### src/rtl/dmem_store_unit_pkg.sv
// Shared RV32I store-path types: store width encodings and the store FSM state.
package dmem_store_unit_pkg;

    localparam int unsigned XLEN  = 32;
    localparam int unsigned NLANE = 4;

    typedef enum logic [2:0] {
        SB = 3'b000,
        SH = 3'b001,
        SW = 3'b010
    } store_funct3_t;

    typedef enum logic {
        IDLE = 1'b0,
        BUSY = 1'b1
    } store_state_t;

endpackage

### src/rtl/dmem_store_unit_store_align.sv
// Combinational lane placement for RV32I stores: builds the byte mask and
// lane-shifted data, and flags misaligned or illegal store widths.
module store_align
    import dmem_store_unit_pkg::*;
(
    input  logic [2:0]       funct3,
    input  logic [1:0]       addr_off,
    input  logic [XLEN-1:0]  rs2_data,
    output logic [NLANE-1:0] wmask,
    output logic [XLEN-1:0]  wdata,
    output logic             misaligned
);

    always_comb begin
        wmask      = '0;
        wdata      = '0;
        misaligned = 1'b0;
        case (funct3)
            SB: begin
                // Source byte is isolated first so unmasked lanes stay zero.
                wmask = 4'b0001 << addr_off;
                wdata = {24'b0, rs2_data[7:0]} << {addr_off, 3'b000};
            end
            SH: begin
                if (addr_off[0]) begin
                    misaligned = 1'b1;
                end else begin
                    wmask = addr_off[1] ? 4'b1100 : 4'b0011;
                    wdata = {16'b0, rs2_data[15:0]} << {addr_off[1], 4'b0000};
                end
            end
            SW: begin
                if (addr_off != 2'b00) begin
                    misaligned = 1'b1;
                end else begin
                    wmask = 4'b1111;
                    wdata = rs2_data;
                end
            end
            default: misaligned = 1'b1;
        endcase
    end

endmodule

### src/rtl/dmem_store_unit.sv
// MEM-stage store unit: aligns the store, issues one data-memory write and
// stalls the pipeline until the memory responds.
module dmem_store_unit
    import dmem_store_unit_pkg::*;
(
    input  logic              clk,
    input  logic              rst,
    input  logic              req_valid,
    input  logic [2:0]        funct3,
    input  logic [XLEN-1:0]   addr,
    input  logic [XLEN-1:0]   rs2_data,
    input  logic              flush,
    input  logic              dmem_resp,
    output logic [XLEN-1:0]   dmem_address,
    output logic              dmem_write,
    output logic [NLANE-1:0]  dmem_wmask,
    output logic [XLEN-1:0]   dmem_wdata,
    output logic              stall,
    output logic              store_done,
    output logic              misalign_err,
    output store_state_t      dbg_state
);

    // Handshake: dmem_write rises the cycle after a store is accepted and
    // holds, with address/mask/data stable, until the cycle dmem_resp is high;
    // that cycle completes the write and dmem_write drops at the next edge.
    // dmem_resp outside an outstanding write carries no meaning and is ignored.

    store_state_t     state;
    logic [NLANE-1:0] al_wmask;
    logic [XLEN-1:0]  al_wdata;
    logic             al_misaligned;
    logic             req_live;
    logic             accept;

    store_align u_align (
        .funct3     (funct3),
        .addr_off   (addr[1:0]),
        .rs2_data   (rs2_data),
        .wmask      (al_wmask),
        .wdata      (al_wdata),
        .misaligned (al_misaligned)
    );

    assign req_live = (state == IDLE) && req_valid && !flush;
    assign accept   = req_live && !al_misaligned;

    always_ff @(posedge clk or negedge rst) begin
        if (!rst) begin
            state        <= IDLE;
            dmem_write   <= 1'b0;
            dmem_address <= '0;
            dmem_wmask   <= '0;
            dmem_wdata   <= '0;
        end else begin
            case (state)
                IDLE: begin
                    if (accept) begin
                        state        <= BUSY;
                        dmem_write   <= 1'b1;
                        dmem_address <= {addr[XLEN-1:2], 2'b00};
                        dmem_wmask   <= al_wmask;
                        dmem_wdata   <= al_wdata;
                    end
                end
                BUSY: begin
                    // Flush is deliberately not looked at: an issued write must finish.
                    if (dmem_resp) begin
                        state      <= IDLE;
                        dmem_write <= 1'b0;
                    end
                end
                default: begin
                    state      <= IDLE;
                    dmem_write <= 1'b0;
                end
            endcase
        end
    end

    // Strobes are gated by reset so every output sits at zero while held in reset.
    assign store_done   = rst && (state == BUSY) && dmem_resp;
    assign misalign_err = rst && req_live && al_misaligned;
    assign stall        = rst && (((state == BUSY) && !dmem_resp) || accept);
    assign dbg_state    = state;

endmodule
### config.mk
export PLATFORM = asap7
export DESIGN_NAME = dmem_store_unit
export DESIGN_NICKNAME = d
export VERILOG_FILES = /design/src/rtl/dmem_store_unit_pkg.sv /design/src/rtl/dmem_store_unit_store_align.sv /design/src/rtl/dmem_store_unit.sv
export SDC_FILE = /design/constraint.sdc
export NUM_CORES = 1
export LEC_CHECK = 0
export BUFFER_PORTS_ARGS = -buffer_cell BUFx3_ASAP7_75t_R
export CAP_MARGIN = 0
export CORE_ASPECT_RATIO = 1.1
export CORE_UTILIZATION = 56
export CORNER = TC
export CTS_BUF_LIST = BUFx4_ASAP7_75t_R BUFx8_ASAP7_75t_R BUFx16f_ASAP7_75t_R
export DETAILED_ROUTE_END_ITERATION = 8
export PLACE_DENSITY = 0.9
export SLEW_MARGIN = 0
export SYNTH_ARGS = -nofsm -noshare
export SYNTH_HDL_FRONTEND = slang
export SYNTH_SLANG_ARGS = --single-unit
### constraint.sdc
# times in ps, capacitances in fF
create_clock -name clk -period 440 [get_ports clk]
set_input_delay 44 -clock clk [delete_from_list [all_inputs] [get_ports clk]]
set_output_delay 44 -clock clk [all_outputs]
set_load 1 [all_outputs]
# Yosys cells after proc, flatten, opt, wreduce, memory -nomap -nowiden
# Cells that the tools add are included.
[totals]
elab_cells = 46
input_bits = 72
regBits = 68
output_inout_bits = 73
[op_classes]
n_reduce_logical = 17
n_bitwise = 1
shift = 3
n_mux = 16
n_eq_ne = 4
[op_table]
columns = ["cell", "count"]
rows = [
  ["case mux 32 bit (3 select lines)", 1],
  ["2-to-1 mux 32 bit", 2],
  ["<< shifter 16 x 5 -> 32 bit", 1],
  ["<< shifter 8 x 5 -> 32 bit", 1],
  ["2-to-1 mux 4 bit", 3],
  ["case mux 4 bit (3 select lines)", 1],
  ["logical AND 1 bit", 9],
  ["2-to-1 mux 1 bit", 6],
  ["!= test 2 bit, second input constant", 2],
  ["case mux 1 bit (2 select lines)", 2],
  ["AND reduction 2 bit", 2],
  ["<< shifter 1 x 2 -> 4 bit, first input constant", 1],
  ["equality test 3 x 1 -> 1 bit, second input constant", 1],
  ["equality test 3 x 2 -> 1 bit, second input constant", 1],
  ["logical NOT 1 bit", 3],
  ["logical NOT 3 bit", 1],
  ["case mux 1 bit (3 select lines)", 1],
  ["nonzero test 2 bit", 1],
  ["logical OR 1 bit", 1],
  ["inverter 1 bit", 1],
]

# Depth between registers and ports, before layout
# Gate-level depths: netlist (run 1).
[logic_depth]
depth_word = 7
depth_mapped = 7
mapped_depth_nobuf = 4

# By module
# Synthesis (run 1) repeated with hierarchy kept, for this count alone.
[hier_totals]
cells_unflattened = 376
area_unflattened_um2 = 53.509
[by_module_without_submodules]
columns = ["mod", "area_each_um2", "instances", "cells_per_inst", "seq_area_each_um2"]
rows = [
  ["dmem_store_unit", 46.656, 1, 320, 25.777],
  ["store_align", 6.853, 1, 56, 0.000],
]

# Worst setup path after synthesis (run 1)
# No wires, ideal clock.
[synth_path]
path_type = "reg2out"
from = "register state (netlist: dbg_state)"
to = "output port misalign_err"
arrival_time_ps = 194.8
t_required_ps = 396.0
slack_ps = 201.2
path_stages_with_launch = 5
path_buffers = 2
cell_sequence = "DFFASRHQNx1 -> AND3x1 -> BUFx2 -> BUFx2 -> AND3x1"
[synth_via]
elab_chain_cells = 5
[synth_lines]
columns = ["element", "line_no", "source"]
rows = [
  ["start, declared", "dmem_store_unit.sv:29", "store_state_t state;"],
  ["start signal, assigned", "dmem_store_unit.sv:50", "state <= IDLE;"],
  ["start signal, assigned", "dmem_store_unit.sv:59", "state <= BUSY;"],
  ["start signal, assigned", "dmem_store_unit.sv:69", "state <= IDLE;"],
  ["inverter 1 bit (no line)", "-", ""],
  ["logical AND 1 bit (2 in a row)", "dmem_store_unit.sv:45", "assign req_live = (state == IDLE) && req_valid && !flush;"],
  ["logical AND 1 bit (2 in a row)", "dmem_store_unit.sv:83", "assign misalign_err = rst && req_live && al_misaligned;"],
  ["end, declared", "dmem_store_unit.sv:20", "output logic misalign_err,"],
]
# Every way passes these cells.

# Final worst setup path (run 1)
# Ends and elaborated chain as after synthesis.

==> results.yml, run 1 <==
cts:
  clk_latency_ps: 62
  cts_root_buf: "BUFx4"
  cts_buffers: 9
  htreeDepth: 3
  post_cts_resized: 0
  clockBufferDepth: 2
  cts_tree: "built"
  clock_sinks: 68
  clk_pin_slew_ps: 21
global_routing:
  grt_pass1_wl_um: 2020
  grt_max_degree: 67
  grt_use_m4: 0.0491
  grt_pass1_vias: 4105
  grt.busiest_layer: "M2"
  grtUsagem3: 0.233
  m2_usage: 0.244
  grtUsageTotal: 0.116
  globalRouteOverflowTotal: 0
routing:
  m4WireLength_um: 209
  postRouteWirelength_um: 1280
  postRouteAntennaNets: 0
  avgViaCountPerCell: 6.72
  wl_m3_um: 621
  drt_iter0_markers: 136
  drt_pass1_iterations: 4
  num_vias: 4377
  wl_per_cell_um: 1.97
  post-route-drc-count: 0
  wl_m2_um: 379
hold_path:
  hold_path.class: "input pin to flip-flop"
  hold_end: "dbg_state"
  hold_depth: 3
  hold_path.startpoint: "dmem_resp"
place:
  dp_hpwl_um: 951
  port_buffers: 142
  gp_congestion: 0.548
  dp.cells: 631
  placed_area_sq_um: 67.7
  place_ws_ps: 144
logic_synthesis:
  syn_area_per_cell_sq_um: 0.142
  netlist_top_cells_count: "INVx1, DFFASRHQNx1, AO21x1"
  synthArstFlopShare: 1.00
  synth-seq-cells: 68
  yosysSeqAreaShare: 0.487
  synthCells: 372
  ys_top_cells_by_area: "DFFASRHQNx1, AO21x1, INVx1, AND3x1, AO21x2"
  synthesis.area_sq_um: 52.9
  yosysTopAreaCell: "DFFASRHQNx1"
  yosysTopAreaCellShare: 0.487
  synthDistinctLibCells: 30
  ys.warnings.count: 1
  synth_most_common_cell: "INVx1"
  yosys_most_used_dff: "DFFASRHQNx1"
timing:
  fin_ws_ps: 129
  min_period_ps: 311
  fin_skew_ps: 4.49
  clock.fmax_mhz: 3210
  timing.final.crit_share: 0.708
  max_slew.worst_pin.slew_ps: 169
  hold_viol_final: 0
  maxSlewViolCount: 0
  finalSetupTns_ps: 0
  relSlewSlack: 0.471
  rsz0062_at_grt: "false"
  setup_violations: 0
worst_setup_path:
  cpMostUsedCell: "AND3x1"
  slowest_delay_ps: 69
  r2r_end: "dmem_wdata[1]"
  cp_data_required_time_ps: 396
  crit_fanout: 66
  critPathLaunchType: "flip-flop"
  timing.reg2reg.setup_slack_ps: 192
  crit_chain: "AND3x1 > BUFx6f > AND3x1 > BUFx3"
  timing.rr.start: "dbg_state"
  cp.arrival_ps: 267
  r2r_cells: 4
  endpoint_kind: "output port"
  path_class: "flip-flop to output port"
  cp_slowest_cell: "DFFASRHQNx1"
status:
  outcome: "finished, final reports clean"
final_layout:
  n_antenna_cell: 0
  final_cells: 651
  nNetsFinal: 644
  postLayoutCellArea_sq_um: 69.5
  drive_above_1_share: 0.421
  fin_util: 0.754
  area_growth_pct: 31.4
floorplanning:
  dieArea_sq_um: 137
  ios: 145
  die_width_um: 11.3
  start_util: 0.574
  fp.dieH_um: 12.2
  core.rowCount: 37
  fp.coreArea_sq_um: 92.2
job:
  maxCapViolCount: 0
power:
  ir_drop_mv: 2.56
  p_per_area_nw_per_um2: 8090
  leakage_nw: 50.5
## cell usage in the layout, fill, tap and decap left out, types with 2 or more instances in the layout
master       netlist  layout
OR3x1              4       4
AND2x2            11      11
NAND2x1            2       2
AO32x1            23      23
AO21x1            40      40
OA31x2             8       8
TIELOx1            1       2
TIEHIx1            1      68
OAI21x1            2       2
DFFASRHQNx1       68      68
OA21x2            20      20
BUFx2             11       4
BUFx4              0      14
AND4x2             4       4
AND4x1             5       5
NOR2x1             3       3
BUFx3              6     146
AND5x1             2       2
AO21x2            30      30
AND3x1            36      36
INVx1             75      75
## through the flow
step | power (mW) | hold slack, ps
2_1_floorplan | 0.354 | 22.8
3_3_place_gp | 0.445 | 49.4
3_5_place_dp | 0.448 | 49.7
4_1_cts | 0.563 | 5.25
5_1_grt | 0.581 | 3.95
6_report | 0.562 | 5.96
## how the worst max path moves through the flow
stage / endpoint / from
6_report: misalign_err / dbg_state
5_1_grt: misalign_err / dbg_state
4_1_cts: misalign_err / dbg_state
3_5_place_dp: dmem_wdata[1] / addr[0]
3_3_place_gp: dmem_wdata[1] / addr[0]
2_1_floorplan: misalign_err / dbg_state
## final cells by class
type / instances / area [sq um]
Inverter: 75 / 3.28
Tie cell: 70 / 3.06
Clock buffer: 14 / 1.43
Multi-Input combinational cell: 197 / 20.5
Fill cell: 484 / 22.7
Tap cell: 74 / 2.16
Sequential cell: 68 / 25.8
Timing Repair Buffer: 151 / 13.2
Clock inverter: 2 / 0.131
## power by group
group | switching (mW) | internal (mW) | leakage, nW
registers | 0.0134 | 0.211 | 11.5
logic | 0.0936 | 0.127 | 37.3
clock network | 0.0598 | 0.0580 | 1.80
total | 0.167 | 0.395 | 50.5
## kinds of logic after synthesis
kind of cell,count (synthesis),share of synthesized area
and+or+nand+nor,70,0.125
other,2,0.00165
AOI/OAI and AO/OA,125,0.256
DFF,68,0.487
xor gates and xnor gates,2,0.00606
buffers and inverters,105,0.125
## critical path, delay by kind of cell (launching register included)
| kind | cells | cell delay (ps) |
|---|---|---|
| DFF | 1 | 69 |
| and+or+nand+nor | 2 | 74 |
| buffers and inverters | 2 | 62 |
## layer usage
metal / share of wire / up-vias
M1: - / 1594
M2: 0.30 / 2263
M3: 0.49 / 442
M4: 0.16 / 78
M5: 0.054 / 0
M6: 0 / 0
M7: 0 / -
## sequential cells by signal (all words and copies together), names as in the netlist
register / cells
dmem_address: 30
dmem_write: 1
dmem_wdata: 32
dmem_wmask: 4
dbg_state: 1
## timing repair
action,4_1_cts,5_1_grt
endpoints found under the setup margin,0,0
hold buffers,4,0
setup buffers,0,0
hold endpoints to repair,18,0
Note: power is estimated with default switching activity, not from simulation.
==> run 2, diff against run 1 <==
CORE_UTILIZATION = 47   (was 56)
PLACE_DENSITY = 0.81   (was 0.9)
clock period = 280 ps   (was 440 ps; I/O delays follow)
==> run 2 against run 1 <==
The flow now finishes with violations (negative setup slack). Die area grew 16%. Non-clock buffer count up 50. Power up 59%. Final area increased by 6.2%. Cell count grew 8.6%. Sequential share of layout area fell by 2.2 points. Setup slack worse by 130 ps. Critical path type unchanged. Largest power group is now combinational logic.
==> results.yml, run 2 (synthesis gave the netlist of run 1 again) <==
place:
  port_buffers: 142
  dp_hpwl_um: 991
  gp_congestion: 0.571
  dp.cells: 640
timing:
  fin_ws_ps: -1.61
  max_slew.worst_pin.slew_ps: 220
  min_period_ps: 282
  relSlewSlack: 0.312
  rsz0062_at_grt: "true"
  maxSlewViolCount: 0
  fin_skew_ps: 4.63
  finalSetupTns_ps: -1.61
  timing.final.crit_share: 1.01
  setup_violations: 1
  clock.fmax_mhz: 3550
  hold_viol_final: 0
floorplanning:
  die_width_um: 12.1
  core.rowCount: 40
  fp.coreArea_sq_um: 108
  dieArea_sq_um: 159
  start_util: 0.488
  ios: 145
  fp.dieH_um: 13.1
final_layout:
  n_antenna_cell: 0
  most-common-layout-cells: "BUFx3, INVx1, DFFASRHQNx1, TIEHIx1, BUFx2"
  top_regs: "dmem_wdata x32, dmem_address x30, dmem_wmask x4"
  regMostFlops: "dmem_wdata"
  area_growth_pct: 39.5
  largest_reg_flops: 32
  final_common_cell: "BUFx3"
  final_cells: 707
  drive_above_1_share: 0.470
  nNetsFinal: 694
  nFillCells: 589
cts:
  htreeDepth: 3
  cts_root_buf: "BUFx4"
  clk_pin_slew_ps: 25
  cts_tree: "built"
  clockBufferDepth: 2
  cts_buffers: 9
  clock_sinks: 68
  clk_latency_ps: 63
routing:
  post-route-drc-count: 0
  drt_pass1_iterations: 3
  postRouteAntennaNets: 0
  wl_per_cell_um: 1.95
  postRouteWirelength_um: 1380
  num_vias: 4565
  avgViaCountPerCell: 6.46
  drt_iter0_markers: 89
worst_setup_path:
  critPathLaunchType: "flip-flop"
  path_class: "flip-flop to output port"
  cp_data_required_time_ps: 252
  cp.arrival_ps: 254
  crit_fanout: 3
  endpoint_kind: "output port"
status:
  outcome: "finished with violations"
  violations: "negative setup slack"
power:
  ir_drop_mv: 5.66
  combPwrFrac: 0.404
  p_per_area_nw_per_um2: 12100
  pwr-share-clk: 0.203
  p_sw_mw: 0.282
  p_int_mw: 0.614
  switching_share: 0.314
  leakage_nw: 55.4
  pwr-share-seq: 0.393
  design_power_total_mw: 0.896
global_routing:
  grtUsageTotal: 0.104
  grt_max_degree: 68
  globalRouteOverflowTotal: 0
  grt_pass1_vias: 4301
  grt_pass1_wl_um: 2180
job:
  maxCapViolCount: 0
hold_path:
  hold_path.class: "input pin to flip-flop"
[run 2: changes by cell type in the layout (fill, tap and decap cells not counted), sizes merged]
cell | previous run | this run
BUF | 165 | 211
INV | 77 | 81
[run 2: layout make-up]
| cell class | count | area, sq um | share of cell area |
|---|---|---|---|
| sequential | 68 | 25.8 | 0.349 |
| multi-input combinational | 197 | 20.6 | 0.279 |
| timing repair buffer | 201 | 17.3 | 0.234 |
| inverter | 75 | 3.30 | 0.0446 |
| tie | 70 | 3.06 | 0.0415 |
| tap | 80 | 2.33 | 0.0316 |
| clock buffer | 10 | 1.02 | 0.0138 |
| clock inverter | 6 | 0.481 | 0.00652 |
[run 2: critical path: stages, from the launching register on]
cell         delay, ps
DFFASRHQNx1         73
INVx2               15
OR3x1               38
OAI22x1             21
AND2x2              25
BUFx3               17
[run 2: final timing paths]
| path | start | end | slack, ps | cells past startpoint |
|---|---|---|---|---|
| max | dbg_state | stall | -2 | 5 |
| min | rs2_data[18] | dmem_wdata[18] | 3 | 3 |
| max reg2reg | dbg_state | dmem_wdata[14] | 15 | 4 |
| min reg2reg | dmem_wmask[1] | dmem_wmask[1] | 57 | 1 |
| max in group asynchronous | rst | dmem_wdata[20] | 159 | 5 |
| min in group asynchronous | rst | dbg_state | 15 | 5 |
[run 2: metrics by stage]
| stage | util | instance area [sq um] | worst slack [ps] | hold WS [ps] |
|---|---|---|---|---|
| after floorplan | - | 55.9 | 52.3 | 6.84 |
| after global placement | 0.629 | 68.3 | 43.3 | 20.7 |
| after detailed placement | 0.629 | 68.3 | 39.9 | 20.8 |
| after CTS | 0.673 | 73.0 | 1.42 | 0.696 |
| after global routing | 0.681 | 73.8 | -9.92 | 0.475 |
| final | 0.681 | 73.8 | -1.61 | 3.00 |
[run 2: routing by layer]
metal,wire (um),vias to the layer above,track usage
M3,683,406,0.203
M5,51,0,0.0317
M1,-,1694,-
M4,193,65,0.0443
M6,0,0,0
M2,450,2400,0.235
M7,0,-,0
[run 2: power by group through the flow]
stage | Combinational, mW | Sequential [mW] | Clock [mW]
after floorplan | 0.200 | 0.356 | 0
after global placement | 0.343 | 0.358 | 0
after detailed placement | 0.347 | 0.359 | 0
after CTS | 0.360 | 0.352 | 0.183
after global routing | 0.381 | 0.355 | 0.193
final | 0.362 | 0.352 | 0.182
[run 2: what timing repair did]
action                                 CTS  global route
resized for setup                        3             3
hold buffers                            42             7
endpoints found under the hold margin   38             7
setup buffers                            1             1
pin swaps                                0             2
setup endpoints to repair                2             2
==> run 3, diff against run 2 <==
CORE_UTILIZATION = 52   (was 47)
PLACE_DENSITY = 0.85   (was 0.81)
clock period = 260 ps   (was 280 ps; I/O delays follow)
==> run 3 against run 2 <==
The flow still finishes with violations (negative setup slack). Sequential share of layout area is 0.083 points higher. Critical path depth stayed put. Non-clock buffer count is 5 lower. Global-route usage is 0.92 points higher. Routed wire length is 0.44% lower. Cell count is 1.4% lower. Final area is 0.24% lower. Power is 10% higher. Largest power group unchanged.
==> results.yml, run 3 (synthesis gave the netlist of run 1 again) <==
worst_setup_path:
  critPathTopFamily: "flip-flops"
  crit_fanout: 3
  cp.arrival_ps: 249
  cp_slowest_cell: "DFFASRHQNx1"
  critPathLaunchType: "flip-flop"
  slowest_delay_ps: 73
  endpoint_kind: "output port"
  path_buf_inv: 2
  cp_data_required_time_ps: 234
  crit_chain: "INVx2 > OR3x1 > OAI22x1 > AND2x2 > BUFx3"
  path_class: "flip-flop to output port"
floorplanning:
  ios: 145
  fp.dieH_um: 12.6
  fp.coreArea_sq_um: 98.1
  die_width_um: 11.6
  start_util: 0.540
  dieArea_sq_um: 146
  core.rowCount: 38
timing:
  maxSlewViolCount: 0
  timing.final.crit_share: 1.06
  fin_ws_ps: -14.8
  clock.fmax_mhz: 3640
  min_period_ps: 275
  max_slew.worst_pin.slew_ps: 152
  rsz0062_at_grt: "true"
  fin_skew_ps: 3.61
  hold_viol_final: 0
  finalSetupTns_ps: -22.7
  relSlewSlack: 0.524
  setup_violations: 2
final_layout:
  regMostFlops: "dmem_wdata"
  final_cells: 697
  area_growth_pct: 39.2
  nNetsFinal: 689
  top_regs: "dmem_wdata x32, dmem_address x30, dmem_wmask x4"
  most-common-layout-cells: "BUFx3, INVx1, DFFASRHQNx1, TIEHIx1, BUFx2"
  drive_above_1_share: 0.465
  n_antenna_cell: 0
  largest_reg_flops: 32
  final_common_cell: "BUFx3"
cts:
  cts_tree: "built"
  clk_pin_slew_ps: 21
  clockBufferDepth: 2
  cts_buffers: 9
  clk_latency_ps: 61
  clock_sinks: 68
  htreeDepth: 3
  cts_root_buf: "BUFx4"
place:
  dp_hpwl_um: 994
  gp_congestion: 0.544
  place_ws_ps: 14.1
  dp.cells: 637
  port_buffers: 142
global_routing:
  grt_max_degree: 52
  globalRouteOverflowTotal: 0
  grt_pass1_vias: 4357
  grt_pass1_wl_um: 2160
  grtUsageTotal: 0.114
routing:
  num_vias: 4599
  postRouteWirelength_um: 1370
  drt_iter0_markers: 152
  post-route-drc-count: 0
  avgViaCountPerCell: 6.60
  postRouteAntennaNets: 0
  drt_pass1_iterations: 4
  wl_per_cell_um: 1.97
power:
  p_sw_mw: 0.289
  pwr-share-seq: 0.384
  pwr-share-clk: 0.221
  combPwrFrac: 0.395
  p_per_area_nw_per_um2: 13400
  ir_drop_mv: 4.88
  design_power_total_mw: 0.987
  p_int_mw: 0.698
  switching_share: 0.293
  leakage_nw: 55.7
status:
  outcome: "finished with violations"
  violations: "negative setup slack"
hold_path:
  hold_path.class: "input pin to flip-flop"
job:
  maxCapViolCount: 0
[run 3: per-stage QoR]
stage | cell area, sq um | hold slack (ps) | util
after detailed placement | 68.3 | 33.5 | 0.697
after global routing | 73.7 | 0.220 | 0.751
after global placement | 68.3 | 33.4 | 0.697
after floorplan | 55.9 | 4.84 | -
after CTS | 73.4 | 0.726 | 0.748
final | 73.7 | 2.41 | 0.751
[run 3: per-layer routing]
metal | share of wire | GRT usage | wire, um | vias up
M7 | 0 | 0 | 0 | -
M6 | 0 | 0 | 0 | 0
M5 | 0.051 | 0.0459 | 70 | 0
M4 | 0.13 | 0.0363 | 180 | 81
M3 | 0.50 | 0.229 | 688 | 440
M2 | 0.31 | 0.248 | 431 | 2395
M1 | - | - | - | 1683
[run 3: cell type report]
| type | instances | area, sq um |
|---|---|---|
| multi-input cells | 197 | 20.6 |
| well taps | 76 | 2.22 |
| flip-flops and latches | 68 | 25.8 |
| fillers | 467 | 24.4 |
| inverters | 75 | 3.30 |
| clock inverters | 1 | 0.0729 |
| tie cells | 70 | 3.06 |
| repair buffers | 196 | 17.0 |
| clock buffers | 14 | 1.65 |
[run 3: worst paths after layout]
kind | start | to | slack [ps] | depth (start not counted)
max | dbg_state | stall | -15 | 5
min in group asynchronous | rst | dmem_wmask[3] | 6 | 3
max in group asynchronous | rst | dmem_address[5] | 200 | 3
max reg2reg | dbg_state | dmem_wdata[24] | 22 | 4
min reg2reg | dmem_wmask[1] | dmem_wmask[1] | 57 | 1
min | rs2_data[22] | dmem_wdata[22] | 2 | 3
[run 3: power groups by stage]
stage,Combinational (mW),Sequential (mW),Clock (mW)
floorplan,0.216,0.384,0
finish,0.390,0.379,0.218
detailed placement,0.375,0.387,0
global placement,0.370,0.385,0
CTS,0.389,0.379,0.218
global route,0.408,0.382,0.227
[run 3: repair_timing]
action                                  4_1_cts  5_1_grt
setup buffers                                 2        1
endpoints found under the setup margin        2        2
pin swaps                                     2        1
hold endpoints to repair                     53        3
gates resized for setup                       8        0
hold buffers                                 39        3
[run 3: worst register-to-register path, stage by stage, from the launching register on]
cell,delay (ps)
DFFASRHQNx1,75
AND3x4,43
NAND2x1,22
BUFx6f,40
OA31x2,40
